This run uses the ASAP7 PDK with modified .lib files. The gates' delay, capacitance and power values were changed, so the results differ from those of the original ASAP7. The other PDK files (.lef, .gds, wire RC) are unchanged.

## src/rtl/fetch_sequencer.sv

```systemverilog
// rtl/fetch_sequencer.sv - PC owner and instruction fetch sequencer for the RISC-V core
module fetch_sequencer #(
    parameter logic [31:0] RESET_VECTOR = 32'h0000_0000,
    parameter logic [31:0] TRAP_VECTOR  = 32'h0000_0100
) (
    input  logic        clk,
    input  logic        rst,
    output logic        imem_req,
    output logic [31:0] imem_addr,
    input  logic        imem_ready,
    input  logic [31:0] imem_rdata,
    output logic        instr_valid,
    output logic [31:0] instr,
    output logic [31:0] instr_pc,
    input  logic        instr_ack,
    input  logic        redirect_valid,
    input  logic [31:0] redirect_target,
    input  logic        halt,
    input  logic        resume,
    output logic [31:0] pc,
    output logic        trap,
    output logic        halted
);

    localparam logic [1:0] S_BOOT   = 2'd0;
    localparam logic [1:0] S_FETCH  = 2'd1;
    localparam logic [1:0] S_ISSUE  = 2'd2;
    localparam logic [1:0] S_HALTED = 2'd3;

    logic [1:0]  state_q, state_d;
    logic [31:0] pc_q, pc_d;
    logic [31:0] instr_q, instr_d;
    logic [31:0] instr_pc_q, instr_pc_d;
    logic [31:0] tgt_q, tgt_d;
    logic        squash_q, squash_d;
    logic        trap_q, trap_d;
    logic        take;
    logic [31:0] take_tgt;

    always_comb begin
        state_d    = state_q;
        pc_d       = pc_q;
        instr_d    = instr_q;
        instr_pc_d = instr_pc_q;
        tgt_d      = tgt_q;
        squash_d   = squash_q;
        trap_d     = 1'b0;
        take       = 1'b0;
        take_tgt   = redirect_target;
        case (state_q)
            S_BOOT: state_d = halt ? S_HALTED : S_FETCH;
            S_FETCH: begin
                if (imem_ready) begin
                    squash_d = 1'b0;
                    if (redirect_valid) begin
                        take = 1'b1;
                    end else if (squash_q) begin
                        take     = 1'b1;
                        take_tgt = tgt_q;
                    end else begin
                        instr_d    = imem_rdata;
                        instr_pc_d = pc_q;
                        state_d    = S_ISSUE;
                    end
                end else if (redirect_valid) begin
                    // Request stays on the bus; the redirect is applied once it returns
                    squash_d = 1'b1;
                    tgt_d    = redirect_target;
                end
            end
            S_ISSUE: begin
                if (instr_ack) begin
                    if (redirect_valid) take = 1'b1;
                    else                pc_d = pc_q + 32'd4;
                    state_d = halt ? S_HALTED : S_FETCH;
                end else if (redirect_valid) begin
                    take    = 1'b1;
                    state_d = S_FETCH;
                end
            end
            default: begin
                if (redirect_valid) take = 1'b1;
                if (resume && !halt) state_d = S_FETCH;
            end
        endcase
        if (take) begin
            if (take_tgt[1:0] != 2'b00) begin
                pc_d   = TRAP_VECTOR;
                trap_d = 1'b1;
            end else begin
                pc_d = take_tgt;
            end
        end
    end

    always_ff @(posedge clk or posedge rst) begin
        if (rst) begin
            state_q    <= S_BOOT;
            pc_q       <= RESET_VECTOR;
            instr_q    <= 32'd0;
            instr_pc_q <= 32'd0;
            tgt_q      <= 32'd0;
            squash_q   <= 1'b0;
            trap_q     <= 1'b0;
        end else begin
            state_q    <= state_d;
            pc_q       <= pc_d;
            instr_q    <= instr_d;
            instr_pc_q <= instr_pc_d;
            tgt_q      <= tgt_d;
            squash_q   <= squash_d;
            trap_q     <= trap_d;
        end
    end

    // Decoded straight from the async-reset state so reset drops them immediately
    assign imem_req    = (state_q == S_FETCH);
    assign imem_addr   = pc_q;
    assign instr_valid = (state_q == S_ISSUE);
    assign instr       = instr_q;
    assign instr_pc    = instr_pc_q;
    assign pc          = pc_q;
    assign trap        = trap_q;
    assign halted      = (state_q == S_HALTED);

endmodule
```

## config.mk

```make
export PLATFORM = asap7
export DESIGN_NAME = fetch_sequencer
export DESIGN_NICKNAME = d
export VERILOG_FILES = /design/src/rtl/fetch_sequencer.sv
export SDC_FILE = /design/constraint.sdc
export NUM_CORES = 1
export LEC_CHECK = 0
export ABC_AREA = 1
export BC_NLDM_LIB_FILES = /design/modified/asap7sc7p5t_AO_RVT_FF_nldm_211120.lib /design/modified/asap7sc7p5t_INVBUF_RVT_FF_nldm_220122.lib /design/modified/asap7sc7p5t_OA_RVT_FF_nldm_211120.lib /design/modified/asap7sc7p5t_SIMPLE_RVT_FF_nldm_211120.lib /design/modified/asap7sc7p5t_SEQ_RVT_FF_nldm_220123.lib
export BUFFER_PORTS_ARGS = -buffer_cell BUFx2_ASAP7_75t_R
export CORE_MARGIN = 1
export CORE_UTILIZATION = 40
export CORNER = BC
export CTS_BUF_LIST = BUFx8_ASAP7_75t_R
export CTS_CLUSTER_SIZE = 40
export DETAILED_ROUTE_END_ITERATION = 10
export PLACE_DENSITY = 0.7
export SLEW_MARGIN = 20
export SYNTH_ARGS = -nofsm -noshare
export SYNTH_HDL_FRONTEND = slang
export SYNTH_SLANG_ARGS = --single-unit
```

## constraint.sdc

```tcl
# times in ps, capacitances in fF
create_clock -name clk -period 260 [get_ports clk]
set_clock_uncertainty 20 [all_clocks]
set_input_delay 39 -clock clk [delete_from_list [all_inputs] [get_ports clk]]
set_output_delay 39 -clock clk [all_outputs]
set_load 2 [all_outputs]
```

## asap7_excerpts/config.mk

```make
# From asap7/config.mk (excerpt)
# The design's config.mk overrides what is set with ?=.
export DONT_USE_CELLS          = *x1p*_ASAP7* *xp*_ASAP7*
export DONT_USE_CELLS          += SDF* ICG*
export PLACE_DENSITY ?= 0.60
export MIN_ROUTING_LAYER       ?= M2
export MIN_CLK_ROUTING_LAYER   ?= M4
export MAX_ROUTING_LAYER       ?= M7
```

## asap7_excerpts/tech.lef

```lef
# From asap7/lef/asap7_tech_1x_201209.lef (excerpt)
LAYER M2
  TYPE ROUTING ;
  DIRECTION HORIZONTAL ;
  WIDTH 0.018 ;
  PITCH 0.045 0.036 ;
END M2
LAYER M3
  TYPE ROUTING ;
  DIRECTION VERTICAL ;
  PITCH 0.036 ;
  WIDTH 0.018 ;
END M3
LAYER M4
  TYPE ROUTING ;
  DIRECTION HORIZONTAL ;
  PITCH 0.048 ;
  WIDTH 0.024 ;
END M4
LAYER M5
  TYPE ROUTING ;
  DIRECTION VERTICAL ;
  PITCH 0.048 ;
  WIDTH 0.024 ;
END M5
LAYER M6
  TYPE ROUTING ;
  DIRECTION HORIZONTAL ;
  PITCH 0.064 ;
  WIDTH 0.032 ;
END M6
LAYER M7
  TYPE ROUTING ;
  DIRECTION VERTICAL ;
  PITCH 0.064 ;
  WIDTH 0.032 ;
  TYPE ROUTING ;
  DIRECTION VERTICAL ;
END M7
# From asap7/lef/asap7sc7p5t_28_R_1x_220121a.lef (excerpt)
SITE asap7sc7p5t
  CLASS CORE ;
  SIZE 0.054 BY 0.270 ;
END asap7sc7p5t
```

## asap7_excerpts/setRC.tcl

```tcl
# From asap7/setRC.tcl (excerpt)
# kohm/um and fF/um, for estimates until the routed wires are extracted.
set_layer_rc -layer M2 -resistance 4.62311E-02 -capacitance 1.84542E-01
set_layer_rc -layer M3 -resistance 3.63251E-02 -capacitance 1.53955E-01
set_layer_rc -layer M4 -resistance 2.03083E-02 -capacitance 1.89434E-01
set_layer_rc -layer M5 -resistance 1.93005E-02 -capacitance 1.71593E-01
set_layer_rc -layer M6 -resistance 1.18619E-02 -capacitance 1.76146E-01
set_layer_rc -layer M7 -resistance 1.25311E-02 -capacitance 1.47030E-01
set_wire_rc -signal -resistance 3.23151E-02 -capacitance 1.73323E-01
set_wire_rc -clock -resistance 5.13971E-02 -capacitance 1.44549E-01
```

## asap7_excerpts/modified/cells.lib

```liberty
/* modified .lib: these are not the original PDK's values */
/* An excerpt, not the whole library; the values are the modified ones that the flow read. Cells:
   for some kinds of gate, the type with the most total area after synthesis. It also covers part of
   the worst setup path after synthesis. Delay tables are given for some arcs of that path, cut to
   the rows and columns near its slews and loads. Of an arc's conditions, only those that set its
   delay on the path are kept. The other tables are samples, cut to their first index points. All
   files have the units and conditions of the first. Everything else is left out. */
/* /design/modified/asap7sc7p5t_AO_RVT_FF_nldm_211120.lib (modified) */
library (asap7sc7p5t_AO_RVT_FF_nldm_211120) {
  delay_model : table_lookup;
  capacitive_load_unit (1,ff);
  leakage_power_unit : "1pW";
  time_unit : "1ps";
  voltage_unit : "1V";
  nom_voltage : 0.77;
  lu_table_template (delay_template_7x7_x1) {
    variable_1 : input_net_transition;
    variable_2 : total_output_net_capacitance;
  }
  power_lut_template (power_template_7x7_x1) {
    variable_1 : input_transition_time;
    variable_2 : total_output_net_capacitance;
  }
  cell (AO21x1_ASAP7_75t_R) {
    area : 0.08748;
    leakage_power () {
      value : 35.2665;
    }
    pin (Y) {
      direction : output;
      function : "(A1 * A2) + (B)";
      internal_power () {
        related_pin : "B";
        when : "(!A1 * !A2)";
        rise_power (power_template_7x7_x1) {
          index_1 ("5, 10");
          index_2 ("0.72, 1.44, 2.88");
          values ( \
            "0.183108, 0.191722, 0.199192", \
            "0.174316, 0.181404, 0.189136" \
          );
        }
      }
    }
    pin (A1) {
      direction : input;
      capacitance : 0.545607;
    }
    pin (A2) {
      direction : input;
      capacitance : 0.558072;
    }
    pin (B) {
      direction : input;
      capacitance : 0.558327;
    }
  }
  cell (AOI21x1_ASAP7_75t_R) {
    area : 0.11664;
    pin (Y) {
      direction : output;
      function : "(!A1 * !B) + (!A2 * !B)";
      timing () {
        related_pin : "B";
        timing_sense : negative_unate;
        timing_type : combinational;
        when : "(A1 * !A2)";
        cell_rise (delay_template_7x7_x1) {
          index_1 ("10, 20, 40");
          index_2 ("0.72, 1.44, 2.88");
          values ( \
            "7.59746, 9.20858, 12.3471", \
            "9.61321, 11.6379, 15.0207", \
            "12.3082, 14.9696, 19.4009" \
          );
        }
      }
    }
    pin (A1) {
      direction : input;
      capacitance : 1.09102;
    }
    pin (A2) {
      direction : input;
      capacitance : 0.958998;
    }
    pin (B) {
      direction : input;
      capacitance : 1.09263;
    }
  }
}
/* /design/modified/asap7sc7p5t_INVBUF_RVT_FF_nldm_220122.lib (modified) */
library (asap7sc7p5t_INVBUF_RVT_FF_nldm_211120) {
  lu_table_template (delay_template_7x7_x1) {
    variable_1 : input_net_transition;
    variable_2 : total_output_net_capacitance;
  }
  cell (BUFx2_ASAP7_75t_R) {
    area : 0.0729;
    leakage_power () {
      value : 40.8799;
    }
    pin (Y) {
      direction : output;
      function : "A";
    }
    pin (A) {
      direction : input;
      capacitance : 0.68091;
    }
  }
  cell (BUFx4f_ASAP7_75t_R) {
    area : 0.11664;
    pin (Y) {
      direction : output;
      function : "A";
      timing () {
        related_pin : "A";
        timing_sense : positive_unate;
        timing_type : combinational;
        cell_rise (delay_template_7x7_x1) {
          index_1 ("10, 20");
          index_2 ("2.88, 5.76, 11.52");
          values ( \
            "8.04796, 9.37918, 11.7656", \
            "9.57783, 10.9127, 13.2886" \
          );
        }
      }
    }
    pin (A) {
      direction : input;
      capacitance : 1.28614;
    }
  }
  cell (INVx1_ASAP7_75t_R) {
    area : 0.04374;
    leakage_power () {
      value : 21.8529;
    }
    pin (Y) {
      direction : output;
      function : "!A";
    }
    pin (A) {
      direction : input;
      capacitance : 0.711065;
    }
  }
  cell (INVx2_ASAP7_75t_R) {
    area : 0.05832;
    pin (Y) {
      direction : output;
      function : "!A";
      timing () {
        related_pin : "A";
        timing_sense : negative_unate;
        timing_type : combinational;
        cell_rise (delay_template_7x7_x1) {
          index_1 ("20, 40, 80");
          index_2 ("2.88, 5.76");
          values ( \
            "6.75774, 9.50334", \
            "8.97066, 12.6961", \
            "12.0985, 17.0599" \
          );
        }
      }
    }
    pin (A) {
      direction : input;
      capacitance : 1.37327;
    }
  }
}
/* /design/modified/asap7sc7p5t_OA_RVT_FF_nldm_211120.lib (modified) */
library (asap7sc7p5t_OA_RVT_FF_nldm_211120) {
  lu_table_template (delay_template_7x7_x1) {
    variable_1 : input_net_transition;
    variable_2 : total_output_net_capacitance;
  }
  cell (OAI21x1_ASAP7_75t_R) {
    area : 0.11664;
    leakage_power () {
      value : 45.7873;
    }
    pin (Y) {
      direction : output;
      function : "(!A1 * !A2) + (!B)";
      timing () {
        related_pin : "A1";
        timing_sense : negative_unate;
        timing_type : combinational;
        cell_rise (delay_template_7x7_x1) {
          index_1 ("5, 10");
          index_2 ("5.76, 11.52");
          values ( \
            "18.7402, 32.0215", \
            "20.0659, 33.4562" \
          );
        }
      }
    }
    pin (A1) {
      direction : input;
      capacitance : 1.07811;
    }
    pin (A2) {
      direction : input;
      capacitance : 0.93866;
    }
    pin (B) {
      direction : input;
      capacitance : 1.19963;
    }
  }
}
/* /design/modified/asap7sc7p5t_SIMPLE_RVT_FF_nldm_211120.lib (modified) */
library (asap7sc7p5t_SIMPLE_RVT_FF_nldm_250407) {
  lu_table_template (delay_template_7x7) {
    variable_1 : input_net_transition;
    variable_2 : total_output_net_capacitance;
  }
  power_lut_template (power_template_7x7) {
    variable_1 : input_transition_time;
    variable_2 : total_output_net_capacitance;
  }
  cell (AND3x1_ASAP7_75t_R) {
    area : 0.08748;
    cell_leakage_power : 38.6894;
    leakage_power () {
      value : 38.6894;
    }
    pin (Y) {
      direction : output;
      function : "(A * B * C)";
      timing () {
        related_pin : "A";
        timing_sense : positive_unate;
        timing_type : combinational;
        cell_rise (delay_template_7x7) {
          index_1 ("5, 10, 20");
          index_2 ("0.72, 1.44, 2.88");
          values ( \
            "17.1568, 19.9452, 24.7066", \
            "18.5246, 21.2975, 26.0515", \
            "21.2359, 24.0233, 28.7923" \
          );
        }
      }
    }
    pin (A) {
      direction : input;
      capacitance : 0.646789;
    }
    pin (B) {
      direction : input;
      capacitance : 0.606323;
    }
    pin (C) {
      direction : input;
      capacitance : 0.638963;
    }
  }
  cell (NAND2x1_ASAP7_75t_R) {
    area : 0.08748;
    cell_leakage_power : 34.3207;
    leakage_power () {
      value : 34.3207;
    }
    pin (Y) {
      direction : output;
      function : "(!A) + (!B)";
      timing () {
        related_pin : "B";
        timing_sense : negative_unate;
        timing_type : combinational;
        cell_rise (delay_template_7x7) {
          index_1 ("10, 20");
          index_2 ("0.72, 1.44, 2.88, 5.76");
          values ( \
            "6.08702, 7.73478, 10.8344, 16.871", \
            "7.83604, 10.0152, 13.4665, 19.5144" \
          );
        }
      }
    }
    pin (A) {
      direction : input;
      capacitance : 0.949502;
    }
    pin (B) {
      direction : input;
      capacitance : 0.950884;
    }
  }
  cell (NOR2x1_ASAP7_75t_R) {
    area : 0.08748;
    cell_leakage_power : 17.8904;
    leakage_power () {
      value : 17.8904;
    }
    pin (Y) {
      direction : output;
      function : "(!A * !B)";
      timing () {
        related_pin : "B";
        timing_sense : negative_unate;
        timing_type : combinational;
        cell_fall (delay_template_7x7) {
          index_1 ("10, 20");
          index_2 ("0.72, 1.44");
          values ( \
            "6.88093, 8.80015", \
            "8.54598, 11.0837" \
          );
        }
      }
      internal_power () {
        related_pin : "B";
        rise_power (power_template_7x7) {
          index_1 ("5, 10");
          index_2 ("0.72, 1.44, 2.88");
          values ( \
            "0.676021, 0.691644, 0.704209", \
            "0.658651, 0.671608, 0.688682" \
          );
        }
      }
    }
    pin (A) {
      direction : input;
      capacitance : 1.24196;
    }
    pin (B) {
      direction : input;
      capacitance : 1.25878;
    }
  }
  cell (OR4x1_ASAP7_75t_R) {
    area : 0.10206;
    cell_leakage_power : 33.4621;
    leakage_power () {
      value : 33.4621;
    }
    pin (Y) {
      direction : output;
      function : "(A) + (B) + (C) + (D)";
      timing () {
        related_pin : "A";
        timing_sense : positive_unate;
        timing_type : combinational;
        cell_rise (delay_template_7x7) {
          index_1 ("5, 10, 20");
          index_2 ("0.72, 1.44");
          values ( \
            "6.14215, 7.41034", \
            "7.01976, 8.28947", \
            "8.22951, 9.52454" \
          );
        }
      }
    }
    pin (A) {
      direction : input;
      capacitance : 0.709484;
    }
    pin (B) {
      direction : input;
      capacitance : 0.662737;
    }
    pin (C) {
      direction : input;
      capacitance : 0.661321;
    }
    pin (D) {
      direction : input;
      capacitance : 0.680878;
    }
  }
  cell (TIEHIx1_ASAP7_75t_R) {
    area : 0.04374;
    cell_leakage_power : 0.33729;
    leakage_power () {
      value : 0.33729;
    }
    pin (H) {
      direction : output;
      function : "1";
    }
  }
  cell (XOR2x2_ASAP7_75t_R) {
    area : 0.16038;
    cell_leakage_power : 61.5108;
    leakage_power () {
      value : 61.5108;
    }
    pin (Y) {
      direction : output;
      function : "(A * !B) + (!A * B)";
      timing () {
        related_pin : "A";
        timing_sense : non_unate;
        timing_type : combinational;
        cell_rise (delay_template_7x7) {
          index_1 ("5, 10");
          index_2 ("1.44, 2.88");
          values ( \
            "19.2461, 21.4001", \
            "20.4687, 22.6261" \
          );
        }
      }
    }
    pin (A) {
      direction : input;
      capacitance : 1.16512;
    }
    pin (B) {
      direction : input;
      capacitance : 1.26564;
    }
  }
}
/* /design/modified/asap7sc7p5t_SEQ_RVT_FF_nldm_220123.lib (modified) */
library (asap7sc7p5t_SEQ_RVT_FF_nldm_220123) {
  lu_table_template (delay_template_7x7) {
    variable_1 : input_net_transition;
    variable_2 : total_output_net_capacitance;
  }
  power_lut_template (passive_power_template_7x1) {
    variable_1 : input_transition_time;
  }
  cell (DFFASRHQNx1_ASAP7_75t_R) {
    area : 0.37908;
    leakage_power () {
      value : 116.309;
    }
    pin (QN) {
      direction : output;
      function : "IQN";
      timing () {
        related_pin : "CLK";
        timing_sense : non_unate;
        timing_type : rising_edge;
        cell_rise (delay_template_7x7) {
          index_1 ("5, 10, 20");
          index_2 ("0.72, 1.44, 2.88");
          values ( \
            "22.5358, 24.6902, 28.2463", \
            "23.46, 25.6206, 29.1784", \
            "25.1117, 27.2726, 30.8301" \
          );
        }
      }
    }
    pin (CLK) {
      direction : input;
      capacitance : 0.613845;
      internal_power () {
        when : "(!D * !RESETN * !SETN * !QN)";
        rise_power (passive_power_template_7x1) {
          index_1 ("5, 10");
          values ( \
            "0.525165, 0.517566" \
          );
        }
      }
    }
    pin (D) {
      direction : input;
      capacitance : 0.760583;
    }
    pin (RESETN) {
      direction : input;
      capacitance : 0.979549;
    }
    pin (SETN) {
      direction : input;
      capacitance : 1.42064;
    }
    ff (IQN,IQNN) {
      clear : "!SETN";
      clocked_on : "CLK";
      next_state : "!D";
      preset : "!RESETN";
    }
  }
}
```

(results with the modified .lib)
Use of the excerpt's cells after synthesis
{"cell_type": "DFFASRHQNx1", "count": 128, "area_um2": 48.522}
{"cell_type": "NOR2x1", "count": 135, "area_um2": 11.810}
{"cell_type": "AO21x1", "count": 112, "area_um2": 9.798}
{"cell_type": "NAND2x1", "count": 105, "area_um2": 9.185}
{"cell_type": "BUFx2", "count": 70, "area_um2": 5.103}
{"cell_type": "INVx1", "count": 114, "area_um2": 4.986}
{"cell_type": "AOI21x1", "count": 41, "area_um2": 4.782}
{"cell_type": "OAI21x1", "count": 39, "area_um2": 4.549}
{"cell_type": "OR4x1", "count": 28, "area_um2": 2.858}
{"cell_type": "XOR2x2", "count": 6, "area_um2": 0.962}
{"cell_type": "AND3x1", "count": 2, "area_um2": 0.175}
{"cell_type": "BUFx4f", "count": 1, "area_um2": 0.117}
{"cell_type": "INVx2", "count": 2, "area_um2": 0.117}
{"cell_type": "TIEHIx1", "count": 1, "area_um2": 0.044}
{"cell_type": "other types (12)", "count": 64, "area_um2": 6.867}
{"cell_type": "all cells", "count": 848, "area_um2": 109.875}

Slew, load and delay along the worst setup path after synthesis
OpenSTA, ideal clock, no wires.
{"block": "synth_launch", "path_kind": "in2reg", "port_arrival_ps": 39.0}
{"cell_type": "INVx1", "arc": "A -> Y", "edge_in_out": "rise -> fall", "input_slew_ps": 0.0, "fanout": 5, "load_fF": 3.70, "arc_delay_ps": 6.0, "t_out_ps": 45.0}
{"cell_type": "NAND2x1", "arc": "B -> Y", "edge_in_out": "fall -> rise", "input_slew_ps": 11.3, "fanout": 3, "load_fF": 2.86, "arc_delay_ps": 11.1, "t_out_ps": 56.1}
{"cell_type": "INVx1", "arc": "A -> Y", "edge_in_out": "rise -> fall", "input_slew_ps": 18.0, "fanout": 2, "load_fF": 1.60, "arc_delay_ps": 6.1, "t_out_ps": 62.3}
{"cell_type": "OAI21x1", "arc": "A1 -> Y", "edge_in_out": "fall -> rise", "input_slew_ps": 7.4, "fanout": 8, "load_fF": 8.46, "arc_delay_ps": 25.6, "t_out_ps": 87.9}
{"cell_type": "NOR2x2", "arc": "B -> Y", "edge_in_out": "rise -> fall", "input_slew_ps": 49.0, "fanout": 7, "load_fF": 6.03, "arc_delay_ps": 21.2, "t_out_ps": 109.1}
{"cell_type": "INVx2", "arc": "A -> Y", "edge_in_out": "fall -> rise", "input_slew_ps": 25.4, "fanout": 3, "load_fF": 4.12, "arc_delay_ps": 8.6, "t_out_ps": 117.8}
{"cell_type": "BUFx4f", "arc": "A -> Y", "edge_in_out": "rise -> rise", "input_slew_ps": 10.8, "fanout": 10, "load_fF": 9.87, "arc_delay_ps": 11.2, "t_out_ps": 129.0}
{"cell_type": "NOR2x1", "arc": "B -> Y", "edge_in_out": "rise -> fall", "input_slew_ps": 10.3, "fanout": 1, "load_fF": 1.09, "arc_delay_ps": 7.9, "t_out_ps": 136.9}
{"cell_type": "AOI21x1", "arc": "B -> Y", "edge_in_out": "fall -> rise", "input_slew_ps": 13.4, "fanout": 1, "load_fF": 0.76, "arc_delay_ps": 8.4, "t_out_ps": 145.3}
{"block": "synth_capture", "arrival_ps": 145.3, "required_ps": 230.9, "setup_slack_ps": 85.6}

(results with the modified .lib)
==> results.md <==
* Final-stage net count at 1,243
* Fin Setup TNS at 0 ps
* Routability cong. at between 0.5 and 0.6
* HPWL Detailed at approximately 1.9 mm
* CTS tree: done
* CP Data Required Time at 259 ps
* ANT cells at 0
* Number of I/O pins at roughly 200
* Final min period at between 150 and 200 ps
* Leakage power at 0.0323 uW
* Share of the synthesized area in the top cell type at around 44%
* Critical Path AT at between 150 and 200 ps
* Peak supply drop at roughly 15,000 uV
* Wire per inst at about 1.9 um
* Post-synth top flop: DFFASRHQNx1
* Via count at between 8,000 and 9,000
* Drt total wl at around 2.5 mm
* FP Rows at 61
* Clk sinks at 128
* GRT overflow at 0
* RSZ-0062 raised after global routing: false
* Final Cycle Share at 72.8%
* Detailed router's first-iteration violation count at between 100 and 150
* Startpoint Class: flip-flop
* List of most frequent post-synthesis cells: NOR2x1 (135), DFFASRHQNx1 (128), INVx1 (114)
* Clock latency on the worst-skew pair at between 30 and 40 ps
* DRC viols at 0
* Largest net degree at the start of global routing at 74
* Compound-Gate Fraction of Synth Area at about a fifth
* Vias in the first global route at 7,541
* CTS clk-pin slew, worst paths at between 9 and 10 ps
* Syn-to-layout area delta at 24.5%
* Status: finished, final reports clean
* Drt first pass iters at 4
* Initial cell density of the core at roughly 40%
* Crit Path Max Fanout at 21
* Post-synthesis simple-gate area fraction at between 20% and 30%
* ANT nets after route at 0
* Worst slew pin tran at about 150 ps
* Die area at around 340 um^2
* Synth area leader: DFFASRHQNx1
* Most instantiated library cell after synthesis: NOR2x1
* Area of the core at around 270 um^2
* Adder-Cell Fraction of Synth Area at 0%
* WHS at approximately 0.82 ps
* Synthesized area at around 110 um^2
* Endpoint type of the worst setup path: flip-flop
* Final Hold Vio Count at 0
* Seq/Total Area, Yosys at ~44%
* Post-CTS Resized at 0
* Post CTS Setup Buffer Count at 0
* CTS root buffer: BUFx8
* Share of layout cells above drive strength 1 at a little over a quarter
* CTS max path bufs at 2
* Max_cap viols at 0
* Number of synthesized register bits at approximately 130
* Via/cell ratio at ~6.3
* Fmax at 5.29 GHz
* Syn avg cell area at roughly 0.13 um^2
* Final slew viol count at 0
* I/O Buffers at around 200
* Max-slew headroom at a little over half
* Final Setup Violations at 0
* H-tree lvl count at 4
* Yosys warns at 1
* Largest family of logic cells by synthesized area: simple AND/OR/NAND/NOR gates
* Yosys cell types at 26
* XOR/XNOR Fraction of Synth Area at 0.876%
* Async SR Flop Fraction at 100%
* Worst min path class: in2reg
* Die H at between 15 and 20 um
* Top post-synthesis cells by area: DFFASRHQNx1 (44%), NOR2x1 (11%), AO21x1 (8.9%)
* Total track usage at 8.75%
* Power Density at ~40,000 mW/mm^2
* Global-route wire length before repair at about 3.9 mm
* Mapped Cells at 848
* CTS Buf Count at 17
* CP Class: reg2reg
* Die X at ~19 um
[worst paths after layout]
kind	from	end	slack [ps]	depth (start not counted)
min reg2reg	imem_addr[3]	imem_addr[3]	5	1
max in group asynchronous	rst	imem_addr[11]	148	4
max reg2reg	state_q[0]	imem_addr[29]	71	7
min in group asynchronous	rst	instr_pc[8]	4	3
max	state_q[0]	imem_addr[29]	71	7
min	imem_rdata[17]	instr[17]	0.8	2
[worst max-delay path, cell delays in order (launching register included)]
cell	delay (ps)
DFFASRHQNx1	33
INVx2	7
OR4x1	25
INVx1	21
NOR2x2	14
INVx2	21
NOR2x1	16
AOI21x1	10
[layout by cell type, fill, tap and decap left out, drive strengths merged]
| cell | instances |
|---|---|
| AND2 | 1 |
| AND3 | 2 |
| AO21 | 112 |
| AO221 | 1 |
| AOI21 | 41 |
| AOI22 | 8 |
| BUF | 263 |
| CKINVDC | 1 |
| DFFASRHQN | 128 |
| INV | 130 |
| NAND2 | 107 |
| NAND3 | 7 |
| NOR2 | 136 |
| OA21 | 4 |
| OAI21 | 39 |
| OR2 | 30 |
| OR3 | 7 |
| OR4 | 28 |
| TIEHI | 128 |
| TIELO | 6 |
| XOR2 | 6 |
[cell type report]
class / instances / area (um^2)
clock inverters: 14 / 1.49
well taps: 122 / 3.56
inverters: 117 / 5.19
clock buffers: 18 / 3.15
tie cells: 134 / 5.86
flip-flops and latches: 128 / 48.5
fillers: 1450 / 135
repair buffers: 245 / 18.3
multi-input cells: 529 / 50.8
[registers in the layout, indices dropped and copies added (netlist names)]
signal	count
instr	32
tgt_q	32
imem_addr	30
instr_pc	30
state_q	2
squash_q	1
trap	1
[what timing repair did]
item                                   CTS  global route
endpoints found under the hold margin   36             9
hold buffers                            24             9
setup endpoints to repair                0             0
[layer usage]
layer	routed length (um)	global-route usage, %	vias up
M7	0	0	-
M3	1080	16.1	540
M1	-	-	3165
M6	0	0	0
M4	298	3.36	100
M5	92	2.42	0
M2	1010	21.5	4439
[per-stage QoR]
stage / total power [uW] / utilization, % / cell area, um^2 / worst slack [ps] / instances
final: 5550 / 50.3 / 137 / 70.8 / 1307
after global routing: 5710 / 50.3 / 137 / 64.9 / 1307
after CTS: 5570 / 50.0 / 136 / 74.3 / 1298
after detailed placement: 4660 / 47.7 / 130 / 65.6 / 1242
after global placement: 4640 / 47.7 / 130 / 67.8 / 1242
after floorplan: 4080 / - / 116 / 19.9 / 980
[where the power goes]
part,switching [uW],leakage (uW),total (uW),internal [uW]
combinational,1120,0.0214,2380,1260
sequential,334,0.00893,2270,1940
clock,381,0.00194,893,513
total,1830,0.0323,5550,3710
[cells by family (layout without fill, tap and decap cells)]
| group | after synthesis | after routing |
|---|---|---|
| xor gates and xnor gates | 6 | 6 |
| AOI/OAI and AO/OA | 205 | 205 |
| and+or+nand+nor | 318 | 318 |
| other | 2 | 134 |
| DFF | 128 | 128 |
| buffers and inverters | 189 | 394 |
(Power assumes the default switching activity.)
